## src/rtl/mips_pkg.sv

```systemverilog
// Shared encodings for the MIPS pipeline: PC-select codes, NOP word and
// the fetch-stage state encoding, plus the j/jal target formation helper.
package mips_pkg;

    typedef logic [31:0] word_t;

    localparam logic [1:0] PCSEL_SEQ = 2'b00;
    localparam logic [1:0] PCSEL_J   = 2'b01;
    localparam logic [1:0] PCSEL_JR  = 2'b10;
    localparam logic [1:0] PCSEL_BR  = 2'b11;

    localparam word_t NOP_INSTR = 32'h0000_0000;

    localparam logic [1:0] RUN   = 2'd0;
    localparam logic [1:0] DRAIN = 2'd1;
    localparam logic [1:0] DONE  = 2'd2;

    // j/jal stay inside the 256 MB region of the delay-slot PC.
    function automatic word_t jump_addr(input logic [3:0] region, input logic [25:0] index);
        return {region, index, 2'b00};
    endfunction

endpackage

```

## src/rtl/pc_fetch_stage_if.sv

```systemverilog
// Fetch-stage boundary: instruction memory, ID-stage redirect controls,
// hazard stall, and the IF/ID register plus halt/done status.
interface pc_fetch_stage_if;
    import mips_pkg::*;

    logic       stall;
    word_t      imem_data;
    logic [1:0] pc_sel;
    word_t      jump_target;
    word_t      jr_value;
    word_t      branch_target;
    word_t      imem_addr;
    word_t      if_id_instr;
    word_t      if_id_pc4;
    logic       halted;
    logic       done;

    modport master (
        input  stall, imem_data, pc_sel, jump_target, jr_value, branch_target,
        output imem_addr, if_id_instr, if_id_pc4, halted, done
    );

    modport slave (
        output stall, imem_data, pc_sel, jump_target, jr_value, branch_target,
        input  imem_addr, if_id_instr, if_id_pc4, halted, done
    );

endinterface

```

## src/rtl/next_pc_mux.sv

```systemverilog
// Combinational next-PC selection: sequential pc+4, j/jal, jr or taken branch.
module next_pc_mux
    import mips_pkg::*;
(
    input  word_t       pc,
    input  logic [3:0]  pc4_region,
    input  logic [1:0]  pc_sel,
    input  logic [25:0] jump_index,
    input  word_t       jr_value,
    input  word_t       branch_target,
    output word_t       pc_plus4,
    output word_t       next_pc
);

    assign pc_plus4 = pc + 32'd4;

    always_comb begin
        // NOTE: default assignment first so no path leaves next_pc unassigned (no latch).
        next_pc = pc_plus4;
        case (pc_sel)
            PCSEL_J:  next_pc = jump_addr(pc4_region, jump_index);
            PCSEL_JR: next_pc = jr_value;
            PCSEL_BR: next_pc = branch_target;
            default:  next_pc = pc_plus4;
        endcase
    end

endmodule

```

## src/rtl/pc_fetch_stage.sv

```systemverilog
// MIPS instruction-fetch stage: PC register, IF/ID register, and the
// halt-word detector that drains the pipeline before raising done.
module pc_fetch_stage
    import mips_pkg::*;
#(
    parameter word_t       RESET_PC     = 32'h0000_0000,
    parameter word_t       HALT_INSTR   = 32'hFFFF_FFFF,
    parameter int unsigned DRAIN_CYCLES = 4
) (
    input  logic               CLK,
    input  logic               RESET_n,
    pc_fetch_stage_if.master   bus
);

    localparam int CNT_W = (DRAIN_CYCLES < 1) ? 1 : $clog2(DRAIN_CYCLES + 1);

    word_t            pc;
    word_t            id_instr;
    word_t            id_pc4;
    logic [1:0]       state;
    logic [CNT_W-1:0] drain_cnt;
    logic             is_halted;
    logic             is_done;
    word_t            pc_plus4;
    word_t            next_pc;

    next_pc_mux u_next_pc_mux (
        .pc            (pc),
        .pc4_region    (id_pc4[31:28]),
        .pc_sel        (bus.pc_sel),
        .jump_index    (bus.jump_target[25:0]),
        .jr_value      (bus.jr_value),
        .branch_target (bus.branch_target),
        .pc_plus4      (pc_plus4),
        .next_pc       (next_pc)
    );

    assign bus.imem_addr   = pc;
    assign bus.if_id_instr = id_instr;
    assign bus.if_id_pc4   = id_pc4;
    assign bus.halted      = is_halted;
    assign bus.done        = is_done;

    always_ff @(posedge CLK or negedge RESET_n) begin
        if (!RESET_n) begin
            // NOTE: every register gets an explicit reset value so nothing powers up as X.
            pc        <= RESET_PC;
            id_instr  <= NOP_INSTR;
            id_pc4    <= '0;
            state     <= RUN;
            drain_cnt <= '0;
            is_halted <= 1'b0;
            is_done   <= 1'b0;
        end else begin
            // NOTE: non-blocking assignments so every register samples pre-edge values.
            case (state)
                RUN: begin
                    if (bus.stall) begin
                        pc       <= pc;
                    end else if (id_instr == HALT_INSTR) begin
                        id_instr  <= NOP_INSTR;
                        drain_cnt <= CNT_W'(1);
                        is_halted <= 1'b1;
                        state     <= DRAIN;
                    end else if (bus.pc_sel != PCSEL_SEQ) begin
                        // Flush the wrong-path fetch: one bubble per taken redirect.
                        pc       <= next_pc;
                        id_instr <= NOP_INSTR;
                        id_pc4   <= '0;
                    end else begin
                        pc       <= next_pc;
                        id_instr <= bus.imem_data;
                        id_pc4   <= pc_plus4;
                    end
                end
                DRAIN: begin
                    if (drain_cnt == CNT_W'(DRAIN_CYCLES)) begin
                        is_done <= 1'b1;
                        state   <= DONE;
                    end else begin
                        drain_cnt <= drain_cnt + CNT_W'(1);
                    end
                end
                DONE: begin
                    is_done <= 1'b1;
                end
                default: begin
                    state <= RUN;
                end
            endcase
        end
    end

endmodule

```

## src/flat_wrapper.sv

```systemverilog
// flat-port wrapper written by rule: the top's interface ports become plain ports
module pc_fetch_stage_flat import mips_pkg::*;
#(
    parameter word_t       RESET_PC     = 32'h0000_0000,
    parameter word_t       HALT_INSTR   = 32'hFFFF_FFFF,
    parameter int unsigned DRAIN_CYCLES = 4
)
  (CLK, RESET_n, bus_stall, bus_imem_data, bus_pc_sel, bus_jump_target, bus_jr_value, bus_branch_target, bus_imem_addr, bus_if_id_instr, bus_if_id_pc4, bus_halted, bus_done);
  pc_fetch_stage_if bus_i ();
  input  logic CLK;
  input  logic RESET_n;
  input wire logic [$bits(bus_i.stall)-1:0] bus_stall;
  input wire logic [$bits(bus_i.imem_data)-1:0] bus_imem_data;
  input wire logic [$bits(bus_i.pc_sel)-1:0] bus_pc_sel;
  input wire logic [$bits(bus_i.jump_target)-1:0] bus_jump_target;
  input wire logic [$bits(bus_i.jr_value)-1:0] bus_jr_value;
  input wire logic [$bits(bus_i.branch_target)-1:0] bus_branch_target;
  output wire logic [$bits(bus_i.imem_addr)-1:0] bus_imem_addr;
  output wire logic [$bits(bus_i.if_id_instr)-1:0] bus_if_id_instr;
  output wire logic [$bits(bus_i.if_id_pc4)-1:0] bus_if_id_pc4;
  output wire logic [$bits(bus_i.halted)-1:0] bus_halted;
  output wire logic [$bits(bus_i.done)-1:0] bus_done;
  assign bus_i.stall = bus_stall;
  assign bus_i.imem_data = bus_imem_data;
  assign bus_i.pc_sel = bus_pc_sel;
  assign bus_i.jump_target = bus_jump_target;
  assign bus_i.jr_value = bus_jr_value;
  assign bus_i.branch_target = bus_branch_target;
  assign bus_imem_addr = bus_i.imem_addr;
  assign bus_if_id_instr = bus_i.if_id_instr;
  assign bus_if_id_pc4 = bus_i.if_id_pc4;
  assign bus_halted = bus_i.halted;
  assign bus_done = bus_i.done;
  pc_fetch_stage #(.RESET_PC(RESET_PC), .HALT_INSTR(HALT_INSTR), .DRAIN_CYCLES(DRAIN_CYCLES)) u_core (.CLK(CLK), .RESET_n(RESET_n), .bus(bus_i));
endmodule
```

## config.mk

```make
export PLATFORM = ihp-sg13g2
export DESIGN_NAME = pc_fetch_stage_flat
export DESIGN_NICKNAME = d
export VERILOG_FILES = /design/src/rtl/mips_pkg.sv /design/src/rtl/pc_fetch_stage_if.sv /design/src/rtl/next_pc_mux.sv /design/src/rtl/pc_fetch_stage.sv /design/src/flat_wrapper.sv
export SDC_FILE = /design/constraint.sdc
export NUM_CORES = 1
export LEC_CHECK = 0
export BUFFER_PORTS_ARGS = -buffer_cell sg13g2_buf_2
export CORE_ASPECT_RATIO = 2
export CORE_MARGIN = 22
export CORE_UTILIZATION = 24
export CTS_BUF_LIST = sg13g2_buf_16
export DETAILED_ROUTE_END_ITERATION = 12
export PLACE_DENSITY_LB_ADDON = 0.2
export SLEW_MARGIN = 20
export SYNTH_ARGS = -nofsm -noshare
export SYNTH_HDL_FRONTEND = slang
export SYNTH_SLANG_ARGS = --single-unit
```

## constraint.sdc

```tcl
create_clock -name CLK -period 1.65 [get_ports CLK]
set_clock_uncertainty 0.05 [all_clocks]
set_input_delay 0.165 -clock CLK [delete_from_list [all_inputs] [get_ports CLK]]
set_output_delay 0.165 -clock CLK [all_outputs]
set_load 0.02 [all_outputs]
```

* Yosys cells after proc, flatten, opt, wreduce, memory -nomap -nowiden *
Index checks and enable logic that the tools add are counted.
Widths: inputs -> output; s select.

storage, ports and cells
  register bits after elaboration = 103
  input bits = 133
  output and inout bits = 98

operators by class
  add/sub/neg operators = 2
  eq/ne operators = 11
  mux-type cells = 14
  bitwise gates (word level) = 3
  reduce and logical (&&, ||, !) cells = 10

operators with widths
  kind                   count
  $mux 32                3
  $pmux 32 s3            1
  $add 32x3->32 const B  1
  $eq 32x32->1 const B   1
  $mux 3                 3
  $reduce_and 4->1       2
  $eq 2x2->1 const B     3
  $mux 2                 3
  $pmux 2 s3             1
  $pmux 3 s2             1
  $reduce_and 3->1       2
  $reduce_bool 2->1      3
  $eq 2x1->1 const B     2
  $ne 2x1->1 const B     2
  $ne 2x2->1 const B     2
  $reduce_and 2->1       2
  $add 3x1->3 const B    1
  $eq 3x3->1 const B     1
  $not 1->1              3
  $logic_not 2->1        1
  $pmux 1 s2             1
  $mux 1                 1

* Depth between registers and ports, before layout *
Gate-level depths: netlist of the first run.

  depth after elaboration = 4
  depth in mapped cells = 9
  depth with buffers taken out = 5

* Hierarchy *
A second synthesis of the first run with hierarchy kept.

unflattened totals
  cells, all modules = 502
  area total of the unflattened synthesis = 10548.9 sq um

modules (own cells, without submodules)
  module          times used  cells an instance  area each (sq um)  seq. area each (sq um)
  pc_fetch_stage  1           355                8144.8             5045.8
  next_pc_mux     1           147                2404.1             0.0

* Worst setup path after synthesis of the first run *
Ideal clock, no wire load.

  path kind = register to register
  start = register u_core.pc[6] (netlist: u_core.bus.imem_addr[6])
  end = register u_core.pc[18] (netlist: u_core.bus.imem_addr[18])
  setup time = 0.119 ns
  data arrival time = 1.213 ns
  data required time = 1.481 ns
  path slack = 0.268 ns
  stages on the path, launching flop included = 9
  buffers on the path = 3
  period minus slack after synthesis = 1.382 ns
  cell sequence = dfrbpq_1 buf_4 nand4_1 buf_8 nor4_2 buf_4 nand3_1 a21o_1 a21o_1

on the way
  longest elaborated chain between the ends = 2

ends and longest elaborated chain
  item                    line                  RTL
  from (decl)             pc_fetch_stage.sv:17  word_t pc;
  from (signal assigned)  pc_fetch_stage.sv:59  pc <= pc;
  from (signal assigned)  pc_fetch_stage.sv:67  pc <= next_pc;
  from (signal assigned)  pc_fetch_stage.sv:71  pc <= next_pc;
  $add 32x3->32           next_pc_mux.sv:15     assign pc_plus4 = pc + 32'd4;
  $pmux 32 s3             next_pc_mux.sv:20     case (pc_sel)

Every way passes these cells.
A chain may end at the register's enable or synchronous reset.

* Worst setup path after layout of the first run *
  start = register u_core.id_instr[30] (netlist: u_core.bus.if_id_instr[30])
  end = register u_core.id_pc4[27] (netlist: u_core.bus.if_id_pc4[27])

on the way
  longest elaborated chain between the ends = 3

ends and longest elaborated chain
  item                        line                  RTL
  from (decl)                 pc_fetch_stage.sv:18  word_t id_instr;
  from (signal assigned)      pc_fetch_stage.sv:72  id_instr <= bus.imem_data;
  $eq 32x32->1                pc_fetch_stage.sv:60  end else if (id_instr == HALT_INSTR) begin
  $not 1->1 (no line)         -
  $reduce_and 3->1 (no line)  -
  to (signal assigned)        pc_fetch_stage.sv:73  id_pc4 <= pc_plus4;
  to (decl)                   pc_fetch_stage.sv:19  word_t id_pc4;

Every way passes these cells.

==> impl.org, run 1 <==
** Synth
- By instance count, the leading cell after synthesis is sg13g2_dfrbpq_1.
- Most area-consuming cells after synthesis :: sg13g2_dfrbpq_1 (45%), sg13g2_o21ai_1 (7.2%), sg13g2_buf_8 (5.6%), sg13g2_nand2_1 (4.4%), sg13g2_a21o_1 (3.9%)
- Synthesis produced a netlist with a net count of 817.
- Main flop type after synthesis :: sg13g2_dfrbpq_1
- List of most frequent post-synthesis cells :: sg13g2_dfrbpq_1 (103), sg13g2_o21ai_1 (90), sg13g2_nand2_1 (68), sg13g2_inv_1 (49), sg13g2_a21o_1 (35)
- Synthesis instantiated 32 different standard cells from the library.
- Instance count of the mapped netlist :: 684
- Share of Yosys cell area claimed by the top area cell type :: 44.5%
- Number of register bits inferred by synthesis :: 103
- Synthesized cell area :: 11300 µm²
- Mean instance size in the synthesized netlist :: 16.6 µm²
- Sequential elements use 44.5% of the synthesized area.
- Library cell with the largest summed area after synthesis :: sg13g2_dfrbpq_1
- For this run, the number of Yosys warnings is 1.

** Critical path
- STA puts the critical path data required time at 1690 ps.
- The largest single stage delay on the critical path is 240 ps.
- Kind of start point of the critical path :: flip-flop
- The endpoint identified for the worst register-to-register timing path is u_core.bus.if_id_pc4[27].
- The critical path goes through nand4_1, nor4_2, buf_2, a21o_2, buf_8, buf_4, buf_4, nand2_1, o21ai_1.
- In this run the register-to-register setup slack is 150 ps.
- For the worst setup path, the data arrival time is 1540 ps.
- Most common cell on crit path :: sg13g2_buf_4
- The startpoint identified for the worst register-to-register timing path is u_core.bus.if_id_instr[30].
- Along the worst path, the maximum fanout reaches 8.
- For the worst flop-to-flop path, the logic depth is 9.
- CP Capture Type :: flip-flop
- The worst setup path is of the reg -> reg kind.
- CP max stage cell :: sg13g2_nand4_1

** Clock tree
- Clock root buffer :: sg13g2_buf_16
- Number of CTS-inserted buffers :: 17
- The H-tree was split into 4 levels.
- Counting along the longest clock path gives a buffer depth of 2.
- Clock-pin slew was measured on the worst setup and hold paths at 30 ps.
- For this design, the sink count on the clock tree is 103.
- Clock tree from TritonCTS :: built
- Clock latency on the worst-skew pair :: 230 ps

** Place
- Detailed-placement wirelength estimate :: 29000 µm
- After detailed placement, the total cell area comes to 13400 µm².
- At the placement stage, the worst setup path has a slack of -116 ps.
- At the end of routability-driven placement, the weighted congestion stood at 0.561.
- Count of port buffers added during placement :: 224
- Counting tap cells, the placed design contains a total of 955 instances.

** Power and ir drop
- After layout, the design draws a total of 9.32 mW.
- For this design the static power due to leakage is 2110 nW.
- Power density normalized to cell area :: 653 nW/µm²
- Internal power comes to 6.71 mW.
- Summed over all nets, the switching power comes to 2.60 mW.
- Per report_power, the clock group accounts for 24.9% of the total.
- Of the total power, registers draw 49.3%.
- Net switching is 27.9% of the power.
- Portion of total power attributed to combinational logic :: 25.8%
- Worst-case vdd ir drop :: 16000 µV

** Final layout
- Non-filler cells, final :: 983
- Area added between synthesis and finish :: 25.8%
- The multi-input combinational cells in the finished layout cover a total of 4980 µm².
- Registers take 5050 µm².
- The final layout contains 1109 nets.
- Number of antenna repair diodes :: 0
- The post-route netlist has 29.7% of its cells at a drive strength greater than 1.
- Number of fill cells :: 3222
- Once layout is done, the placed cells without fillers occupy 14300 µm².

** Route
- Count of TritonRoute iterations in the first routing pass :: 4
- Remaining design rule violation count :: 0
- The routed layout has 5861 vias.
- Wirelength per Cell :: 35.5 µm
- Remaining antenna violation count :: 0
- Number of DRC violations after detailed-routing iteration 0 :: 235
- Ratio of routed vias to standard cells :: 5.96
- Overall routed net length :: 34900 µm

** Die
- Num rows :: 81
- Inserted tap cell count :: 0
- Core area :: 47000 µm²
- The die is 198 µm wide.
- 231 I/O pins were placed.
- Initial standard-cell utilization of the core :: 24.1%
- In this run the vertical extent of the chip is 351 µm.
- The floorplan step defined a die boundary enclosing 69500 µm².

** GRT
- The total overflow left after global routing is 0.
- Entering global routing, the biggest net connects 17 pins.
- First-pass GRT wire length :: 49500 µm
- Global routing consumed, over all layers together, 6.69% of the routing resources.
- The number of antenna violations at the first check in global routing is 0.
- The via count of the first global-routing pass came to 6092.

** Min path
- Worst hold path depth :: 3
- End point of the most critical hold path :: u_core.bus.if_id_instr[4]
- Origin of the worst min-delay path :: bus_imem_data[4]
- The tightest min-delay check is of the in -> reg type.

** STA
- At the pin with the least slew margin, the transition time is 326 ps.
- The smallest clock period supported by the final layout is computed as 1500 ps.
- Fin Hold WS :: 59.3 ps
- Headroom to the max-slew limit :: 87.0%
- Number of hold violations in the final report :: 0
- Setup repair after global routing left no endpoint under its margin.
- Derived from the worst setup path, the maximum achievable clock frequency is 0.665 GHz.
- Final worst-path setup slack :: 147 ps
- Setup violations remaining at the end of the flow were counted as 0.
- Of the available clock period, the critical path in the final layout requires 91.1%.
- Count of final max-slew check failures :: 0
- The max-fanout violation count came to 1.

** Run status
- Violations in the final reports :: fanout limit
- The run finished, with violations left.

** Run
- Number of max-cap violations :: 0
-- sequential cells by signal, summed over array words and instances (netlist names) --
name,flops
u_core.bus.if_id_instr,32
u_core.bus.if_id_pc4,32
u_core.bus.imem_addr,32
u_core.drain_cnt,3
u_core.state,2
u_core.bus.done,1
u_core.bus.halted,1
-- critical path: cells and delay by family, from the launching register on --
kind,cells,cell delay [ps]
flops,1,200
buf+inv,4,450
compound gates,2,210
simple gates,3,450
-- per-stage QoR --
step                util [%]  setup TNS (ps)
floorplan                  -               0
global placement        28.5               0
detailed placement      28.5            -769
CTS                     30.3               0
global route            30.3               0
finish                  30.3               0
-- layer usage --
layer	vias up	wire length, µm	global-route usage [%]
Metal1	3071	-	-
Metal2	2719	18300	17.1
Metal3	71	15700	10.4
Metal4	0	861	0
Metal5	-	0	0
-- layout by cell type, fill, tap and decap left out, drive strengths merged --
master  synthesis  layout
nor4           10      10
nand4          33      33
and2           11      11
a21o           35      35
or3             2       2
nand2b          2       2
buf            72     362
o21ai          90      90
a21oi          29      29
nor3           19      19
dfrbpq        103     103
xnor2          18      18
nand3          24      24
a221oi          4       4
and4            3       3
a22oi          22      22
mux2           23      23
nor2           33      33
and3            4       4
mux4            8       8
nand3b          5       5
nand2          68      68
inv            49      58
xor2            8       8
nor2b           4       4
or2             5       5
-- final cells by class --
cell class / instances / area share, %
Sequential cell: 103 / 35.4
Timing Repair Buffer: 345 / 22.1
Multi-Input combinational cell: 460 / 34.9
Clock inverter: 9 / 0.344
Clock buffer: 17 / 5.41
Inverter: 49 / 1.87
-- cell families after synthesis --
logic type | synth area share, %
simple gates | 18.0
compound gates | 16.1
buf+inv | 11.7
flops | 44.5
mux | 6.37
xor+xnor | 3.33
-- power groups by stage --
stage / clock network (mW) / registers, mW / logic, mW
2_1_floorplan: 0 / 4.84 / 1.30
3_3_place_gp: 0 / 4.62 / 2.46
3_5_place_dp: 0 / 4.63 / 2.46
4_1_cts: 2.37 / 4.60 / 2.48
5_1_grt: 2.47 / 4.67 / 2.68
6_report: 2.32 / 4.59 / 2.40
-- how the worst max path moves through the flow --
stage	from	depth (start not counted)	endpoint	slack (ps)
after floorplan	u_core.bus.imem_addr[6]	8	u_core.bus.imem_addr[18]	270
after global placement	u_core.bus.if_id_instr[30]	8	u_core.bus.if_id_pc4[5]	60
after detailed placement	u_core.bus.if_id_instr[30]	9	u_core.bus.if_id_pc4[27]	-120
after CTS	u_core.bus.if_id_instr[23]	9	u_core.bus.if_id_pc4[24]	50
after global routing	u_core.bus.imem_addr[9]	6	u_core.bus.if_id_pc4[24]	2
final	u_core.bus.if_id_instr[30]	9	u_core.bus.if_id_pc4[27]	150
-- timing repair --
action                     CTS  global route
gates cloned                 0             0
resized for setup            4             2
pin swaps                    1             4
setup buffers                0             2
hold buffers                 0             0
setup endpoints to repair   23            12
Note: power is estimated with default switching activity, not from simulation.
==> run 2: changes to the inputs <==
--- a/config.mk
+++ b/config.mk
@@ -12,6 +12,7 @@
 export CTS_BUF_LIST = sg13g2_buf_16
 export DETAILED_ROUTE_END_ITERATION = 12
 export PLACE_DENSITY_LB_ADDON = 0.2
+export REMOVE_ABC_BUFFERS = 1
 export SLEW_MARGIN = 20
 export SYNTH_ARGS = -nofsm -noshare
 export SYNTH_HDL_FRONTEND = slang
==> run 2 against run 1 <==
  * The flow still finishes with violations (fanout limit)
  * Largest power group unchanged
  * Clock-buffer cell count stayed put
  * Highest routed layer unchanged
  * Combinational power increased by 3%
  * Via count up 0.12%
  * Critical path depth down 1
  * Wire length fell by 3.2%
  * Hold slack got worse by 1.2 ps
  * Design area is 1.6% higher
  * Utilization up 0.49 points
  * Register-to-register slack worse by 20 ps
==> impl.org, run 2 (same netlist as run 1, synthesis figures left out) <==
** STA
- The clock period minus worst slack came to 1520 ps (+15.7 ps).
- Setup repair after global routing missed its margin :: true
- F_max :: 0.658 GHz (-1.0%)
- Number of hold violations in the final report :: 0 (unchanged)
- Headroom to the max-slew limit :: 86.7% (-0.28 points)
- Fin Hold WS :: 58.1 ps (-1.19 ps)
- Final-layout setup total negative slack :: 0 ps (unchanged)
- The slew of the pin with the lowest slew margin is 333 ps (+6.90 ps).
- Final worst-path setup slack :: 131 ps (-15.7 ps)
- The max-slew violation total from the final report is 0 (unchanged).
- The portion of the clock cycle consumed by the worst path in the final layout is 92.1% (+0.95 points).
- The final count of negative-setup-slack endpoints was 0 (unchanged).
- Max-fanout violation count :: 1 (unchanged)

** Clock tree
- Clock-pin transition on the worst setup and hold timing paths :: 30 ps (about the same)
- H-tree levels :: 4 (unchanged)
- The number of setup buffers added after CTS was 0 (unchanged).
- The clock sink count came to 103 (unchanged).
- Clock latency on the worst-skew pair :: 230 ps (about the same)
- Maximum clock insertion buffer count :: 2 (unchanged)
- The clock buffer count from CTS is 17 (unchanged).
- CTS placed an instance of sg13g2_buf_16 at the clock tree root.
- Clock tree from TritonCTS :: built

** GRT
- First-pass GRT wire length :: 48200 µm (-2.6%)
- The remaining global-route overflow was 0 (unchanged).
- The pin count of the biggest net entering global routing is 17 (unchanged).
- The number of antenna violations at the first check in global routing came to 0 (unchanged).
- The all-layer global routing usage is 6.48% (-0.21 points).
- Via count of the first global-routing pass :: 6162 (+1.1%)

** Final layout
- The count of fill cells added during filler insertion is 3202 (-0.62%).
- The top cell types in the final layout, fill and taps aside, are sg13g2_buf_2 (245), sg13g2_dfrbpq_1 (103), sg13g2_o21ai_1 (90).
- The area of all placed cells without fillers came to 14500 µm² (+1.6%).
- The count of inserted antenna diode cells came to 0 (unchanged).
- Fraction of layout cells with a size suffix above 1 :: 29.0% (-0.69 points)
- The net total in the final layout is 1122 (+1.2%).
- The area occupied by registers is 5050 µm² (unchanged).
- Area occupied by multi-input gates :: 4970 µm² (about the same)
- Area added between synthesis and finish :: 27.8%
- Most common library cell in the layout ignoring fill and taps :: sg13g2_buf_2

** Route
- The number of vias per cell came to 5.89 (-1.2%).
- Metal4 layer wire length in the routed design :: 837 µm (-2.8%)
- The number of vias in the routed layout is 5868 (+0.12%).
- The wire length after detailed routing is 33700 µm (-3.2%).
- Remaining antenna violation count :: 0 (unchanged)
- The wire length per cell after detailed routing is 33.9 µm (-4.5%).
- Remaining design rule violation count :: 0 (unchanged)
- Routed length on Metal2 :: 17100 µm (-6.5%)
- The Metal3 wirelength from detailed routing came to 15800 µm (+0.58%).
- The DRC violation total after the first TritonRoute iteration is 260 (+11%).
- Count of TritonRoute iterations in the first routing pass :: 4 (unchanged)
- Max layer used :: Metal4

** Die
- Num rows :: 81 (unchanged)
- Die boundary height :: 351 µm (unchanged)
- Die Outline Area :: 69500 µm² (unchanged)
- Horizontal extent of the die :: 198 µm (unchanged)
- The inserted tap cell count was 0 (unchanged).
- The standard cell core area is 47000 µm² (unchanged).
- Initial standard-cell utilization of the core :: 24.1% (unchanged)
- The count of pins on the block boundary came to 231 (unchanged).

** Critical path
- The data arrival time of the critical path came to 1560 ps (+20 ps).
- The longest individual stage delay on the worst path came to 220 ps (-20 ps).
- Among all stages on the critical path, the largest delay is contributed by sg13g2_nor4_2.
- STA classifies the critical path startpoint as a flip-flop.
- CP Capture Type :: flip-flop
- Among the stages of the critical path, the cell type that occurs most often is sg13g2_buf_2.
- Critical path buffer and inverter count :: 3 (-1)
- Start-to-end type of the worst setup path :: reg -> reg
- Cell-by-cell listing of the critical path :: nand4_1, nor4_2, buf_2, a21o_1, buf_8, buf_2, a21oi_1, o21ai_1
- The kind of cell with the highest combined delay along the critical path is simple AND/OR/NAND/NOR gates.
- The required time reported for the critical path endpoint came to 1690 ps (about the same).
- Maximum fanout count along the critical path :: 8 (unchanged)

** Place
- The post-placement worst setup slack was 23.3 ps (+139 ps).
- Count of port buffers added during placement :: 224 (unchanged)
- The area after detailed placement is 13500 µm² (+1.0%).
- The routability-driven placement congestion ratio was 0.558 (-0.50%).
- Detailed-placement wirelength estimate :: 27900 µm (-3.8%)

** Run status
- The run finished, with violations left.
- Violations in the final reports :: fanout limit

** Min path
- The tightest min-delay check is of the in -> reg type.

** Power and ir drop
- Power density normalized to cell area :: 645 nW/µm² (-1.3%)
- Leak pwr :: 2110 nW (-0.24%)
- The maximum ir drop on the vdd rail came to 8840 µV (-45%).

** Run
- The total of max-cap violations is 0 (unchanged).
run 2: changes by cell type in the layout (fill, tap and decap cells not counted):
cell,previous run,this run
sg13g2_buf_1,79,87
sg13g2_dlygate4sd3_1,0,7
sg13g2_buf_2,251,245
sg13g2_buf_8,9,15
sg13g2_buf_4,6,4
sg13g2_a21o_1,34,35
sg13g2_a21o_2,1,0
run 2: metrics by stage:
step | power [mW] | utilization [%] | cells
2_1_floorplan | 5.72 | - | 612
3_3_place_gp | 7.12 | 28.8 | 963
3_5_place_dp | 7.13 | 28.8 | 963
4_1_cts | 9.47 | 30.5 | 989
5_1_grt | 9.83 | 30.8 | 996
6_report | 9.34 | 30.8 | 996
run 2: area by class of cell:
cell class / count / share of cell area, %
Sequential cell: 103 / 34.8
Multi-Input combinational cell: 460 / 34.3
Clock buffer: 17 / 5.32
Clock inverter: 9 / 0.338
Inverter: 49 / 1.84
Timing Repair Buffer: 358 / 23.3
run 2: tightest hold or removal path: cells and delay by family:
| kind | cells | cell delay [ps] |
|---|---|---|
| buf+inv | 2 | 90 |
| compound gates | 1 | 50 |
run 2: final timing paths:
check / from / endpoint / slack (ps) / depth (start not counted)
worst min-delay path: bus_imem_data[28] / u_core.bus.if_id_instr[28] / 60 / 3
worst max-delay path: u_core.bus.if_id_instr[29] / u_core.bus.imem_addr[29] / 130 / 8
worst min register to register: u_core.bus.if_id_pc4[7] / u_core.bus.if_id_pc4[7] / 230 / 2
max in group asynchronous: RESET_n / u_core.bus.imem_addr[21] / 950 / 4
min in group asynchronous: RESET_n / u_core.bus.if_id_pc4[26] / 170 / 1
worst max register to register: u_core.bus.if_id_instr[29] / u_core.bus.imem_addr[29] / 130 / 8
run 2: repair_timing:
action                     CTS  global route
pin swaps                    0             2
hold endpoints to repair     0             7
resized for setup            1             3
setup endpoints to repair    1            14
hold buffers                 0             7
run 2: where the power goes:
group / switching [mW] / internal (mW)
combinational: 1.43 / 1.05
clock: 0.795 / 1.50
sequential: 0.349 / 4.22
run 2: layer usage:
layer   GRT usage, %  up-vias
Metal3          10.5       72
Metal1             -     3109
Metal2          15.9     2687
Metal5             0        -
Metal4        0.0832        0
==> run 3: changes to the inputs <==
--- a/config.mk
+++ b/config.mk
@@ -5,7 +5,7 @@
 export SDC_FILE = /design/constraint.sdc
 export NUM_CORES = 1
 export LEC_CHECK = 0
-export BUFFER_PORTS_ARGS = -buffer_cell sg13g2_buf_2
+export BUFFER_PORTS_ARGS = -buffer_cell sg13g2_buf_4
 export CORE_ASPECT_RATIO = 2
 export CORE_MARGIN = 22
 export CORE_UTILIZATION = 24
==> run 3 against run 2 <==
  * The run still ends with fanout limit unresolved
  * First-iteration DRC count down 23%
  * Hold slack got worse by 1.0 ps
  * Register-to-register slack about the same
  * Sequential share of layout area shrank 2.8 points
  * Clock-buffer cell count is the same
  * Worst setup slack worse by 13 ps
  * Non-clock buffer count is 1 lower
  * Design area increased by 8.8%
  * Wire length grew 0.82%
  * Critical path type unchanged
  * Die area stayed put
  * Utilization rose by 2.7 points
  * Global-route usage is 0.17 points higher
==> impl.org, run 3 (same netlist as run 1, synthesis figures left out) <==
** Min path
- The worst hold path depth is 3 (unchanged).
- The worst hold path belongs to the class in -> reg.
- The startpoint identified for the worst hold timing path is bus_imem_data[23].
- End point of the most critical hold path :: u_core.bus.if_id_instr[23]

** Final layout
- Final net count :: 1121 (-0.089%)
- Fraction of layout cells with a size suffix above 1 :: 30.9% (+1.8 points)
- Area added between synthesis and finish :: 39.0%
- Number of fill cells :: 3139 (-2.0%)
- The count of inserted antenna diode cells is 0 (unchanged).
- Commonest cells after routing, fill and taps aside :: sg13g2_buf_4 (235), sg13g2_dfrbpq_1 (99), sg13g2_o21ai_1 (90)
- The library cell used most frequently in the layout, excluding fill and tap cells, is sg13g2_buf_4.

** Critical path
- Cell-by-cell listing of the critical path :: nand4_1, nor4_2, buf_2, a21o_2, buf_4, buf_1, a21oi_1, a21o_1
- Delay of the slowest cell on the worst path :: 260 ps (+40 ps)
- Data arrival at the endpoint of the critical path :: 1590 ps (+30 ps)
- Critical path buffer and inverter count :: 3 (unchanged)
- STA classifies the critical path startpoint as a flip-flop.
- Start-to-end type of the worst setup path :: reg -> reg
- The slowest stage of the critical path is the sg13g2_nor4_2 cell.
- The peak fanout along the critical path came to 8 (unchanged).
- Crit path from :: u_core.bus.if_id_instr[23]
- In this run the critical register-to-register path is captured at u_core.bus.imem_addr[20].
- CP Capture Type :: flip-flop
- Reg2Reg Depth :: 8 (unchanged)
- Stages on the worst setup path :: 8 (unchanged)
- Flop2flop setup slack :: 120 ps (about the same)
- In this design, the largest share of critical-path delay is due to simple AND/OR/NAND/NOR gates.
- Origin of the critical flop-to-flop path :: u_core.bus.if_id_instr[23]
- Required time at the worst-slack endpoint :: 1710 ps (+20 ps)

** GRT
- Antenna violations before repair :: 0 (unchanged)
- Total overflow reported by the global router :: 0 (unchanged)
- Global Route Usage Sum :: 6.65% (+0.17 points)
- Via count of the first global-routing pass :: 6209 (+0.76%)
- The pin count of the biggest net entering global routing was 17 (unchanged).
- The global-route wire length before repair was 49600 µm (+2.8%).

** STA
- The achievable clock frequency is 0.653 GHz (-0.87%).
- The clock period minus worst slack is 1530 ps (+13.3 ps).
- Setup repair after global routing could not meet its margin everywhere.
- Tightest Pin Transition :: 354 ps (+21.7 ps)
- Fin Hold WS :: 57.1 ps (-1.04 ps)
- Count of final max-slew check failures :: 0 (unchanged)
- Final-layout setup total negative slack :: 0 ps (unchanged)
- Number of hold violations in the final report :: 0 (unchanged)
- Max-fanout violation count :: 1 (unchanged)
- Headroom to the max-slew limit :: 85.9% (-0.86 points)
- Portion of the clock cycle consumed by the worst path in the final layout :: 92.9% (+0.80 points)
- The final count of negative-setup-slack endpoints is 0 (unchanged).

** Die
- The horizontal extent of the die is 198 µm (unchanged).
- Inserted tap cell count :: 0 (unchanged)
- Num rows :: 81 (unchanged)
- Die Outline Area :: 69500 µm² (unchanged)
- IO Count :: 231 (unchanged)
- Die boundary height :: 351 µm (unchanged)
- Initial standard-cell utilization of the core :: 24.1% (unchanged)
- The standard cell core area was 47000 µm² (unchanged).

** Clock tree
- The clock-pin slew of the registers on the worst-case setup and hold paths came to 30 ps (about the same).
- The maximum buffer depth of the clock tree is 2 (unchanged).
- Clock tree from TritonCTS :: built
- Number of CTS-inserted buffers :: 17 (unchanged)
- The clock sink count was 103 (unchanged).
- Clock latency on the worst-skew pair :: 230 ps (about the same)
- The number of H-tree levels was 4 (unchanged).
- Clock root buffer :: sg13g2_buf_16
- The number of hold buffers added after cts came to 0 (unchanged).

** Route
- The Metal3 wirelength from detailed routing came to 15700 µm (-0.32%).
- The DRC violation total after the first TritonRoute iteration came to 200 (-23%).
- Remaining antenna violation count :: 0 (unchanged)
- Total vias in the final route :: 5780 (-1.5%)
- The count of unresolved DRC violations after routing was 0 (unchanged).
- Overall routed net length :: 34000 µm (+0.82%)
- The routed length on Metal4 came to 590 µm (-30%).
- The first-pass iteration count of the detailed router came to 4 (unchanged).
- The wire length per cell after detailed routing was 34.2 µm (+0.92%).
- Max layer used :: Metal5
- The number of vias per cell was 5.81 (-1.4%).
- Routed length on Metal2 :: 17700 µm (+3.3%)

** Run status
- Status :: finished, violations left
- The checks that failed: fanout limit.

** Place
- Detailed-placement wirelength estimate :: 28200 µm (+1.0%)
- The routability-driven placement congestion ratio was 0.555 (-0.57%).
- The count of port buffers added during placement came to 224 (unchanged).

** Power and ir drop
- Leak pwr :: 2060 nW (-2.4%)
- The maximum ir drop on the vdd rail came to 6130 µV (-31%).
- The areal power density over the cells was 616 nW/µm² (-4.5%).

** Run
- Number of max-cap violations :: 0 (unchanged)
## run 3: cell types whose count changed in the layout (fill, tap and decap cells not counted), moves of 3 or more
cell	change
sg13g2_buf_1	-5
sg13g2_buf_2	-223
sg13g2_buf_4	+231
sg13g2_buf_8	+3
sg13g2_dfrbpq_1	-4
sg13g2_dfrbpq_2	+4
sg13g2_dlygate4sd3_1	-7
## run 3: how the worst max path moves through the flow
stage | end | slack, ps
floorplan | u_core.bus.if_id_instr[0] | -760
global placement | u_core.bus.if_id_pc4[5] | -130
detailed placement | u_core.bus.if_id_pc4[5] | -140
CTS | u_core.bus.if_id_instr[11] | 40
global route | u_core.bus.if_id_pc4[19] | -30
finish | u_core.bus.imem_addr[20] | 120
## run 3: metrics by stage
stage	cell area [µm²]	utilization [%]	setup WS (ps)	power, mW	cells
3_3_place_gp	14900	31.6	-126	7.48	966
6_report	15800	33.5	118	9.71	995
5_1_grt	15800	33.5	-25.9	10.2	995
4_1_cts	15700	33.4	43.8	9.84	992
2_1_floorplan	10300	-	-764	5.72	612
3_5_place_dp	14900	31.6	-138	7.48	966
## run 3: layout make-up
cell class | instances | area, µm² | share of cell area (%)
Inverter | 49 | 267 | 1.69
Sequential cell | 103 | 5050 | 32.1
Clock inverter | 9 | 49.0 | 0.311
Timing Repair Buffer | 357 | 4630 | 29.4
Clock buffer | 17 | 771 | 4.89
Multi-Input combinational cell | 460 | 4990 | 31.7
## run 3: timing repair
action / CTS / global route
pin swaps: 1 / 3
setup endpoints to repair: 86 / 55
gates resized for setup: 2 / 13
setup buffers: 0 / 3
## run 3: worst register-to-register path: stages, from the launching register on
cell	delay [ps]
sg13g2_dfrbpq_1	190
sg13g2_nand4_1	190
sg13g2_nor4_2	260
sg13g2_buf_2	160
sg13g2_a21o_2	170
sg13g2_buf_4	140
sg13g2_buf_1	90
sg13g2_a21oi_1	50
sg13g2_a21o_1	120
## run 3: power by group
part | total, mW | switching, mW | internal (mW)
Sequential | 4.58 | 0.362 | 4.22
Combinational | 2.82 | 1.44 | 1.38
Clock | 2.30 | 0.797 | 1.50
Total | 9.71 | 2.60 | 7.10
## run 3: per-layer routing
metal   track usage [%]  vias to the layer above
Metal5                0                        -
Metal4           0.0512                        2
Metal3             10.8                       75
Metal2             16.4                     2606
Metal1                -                     3097
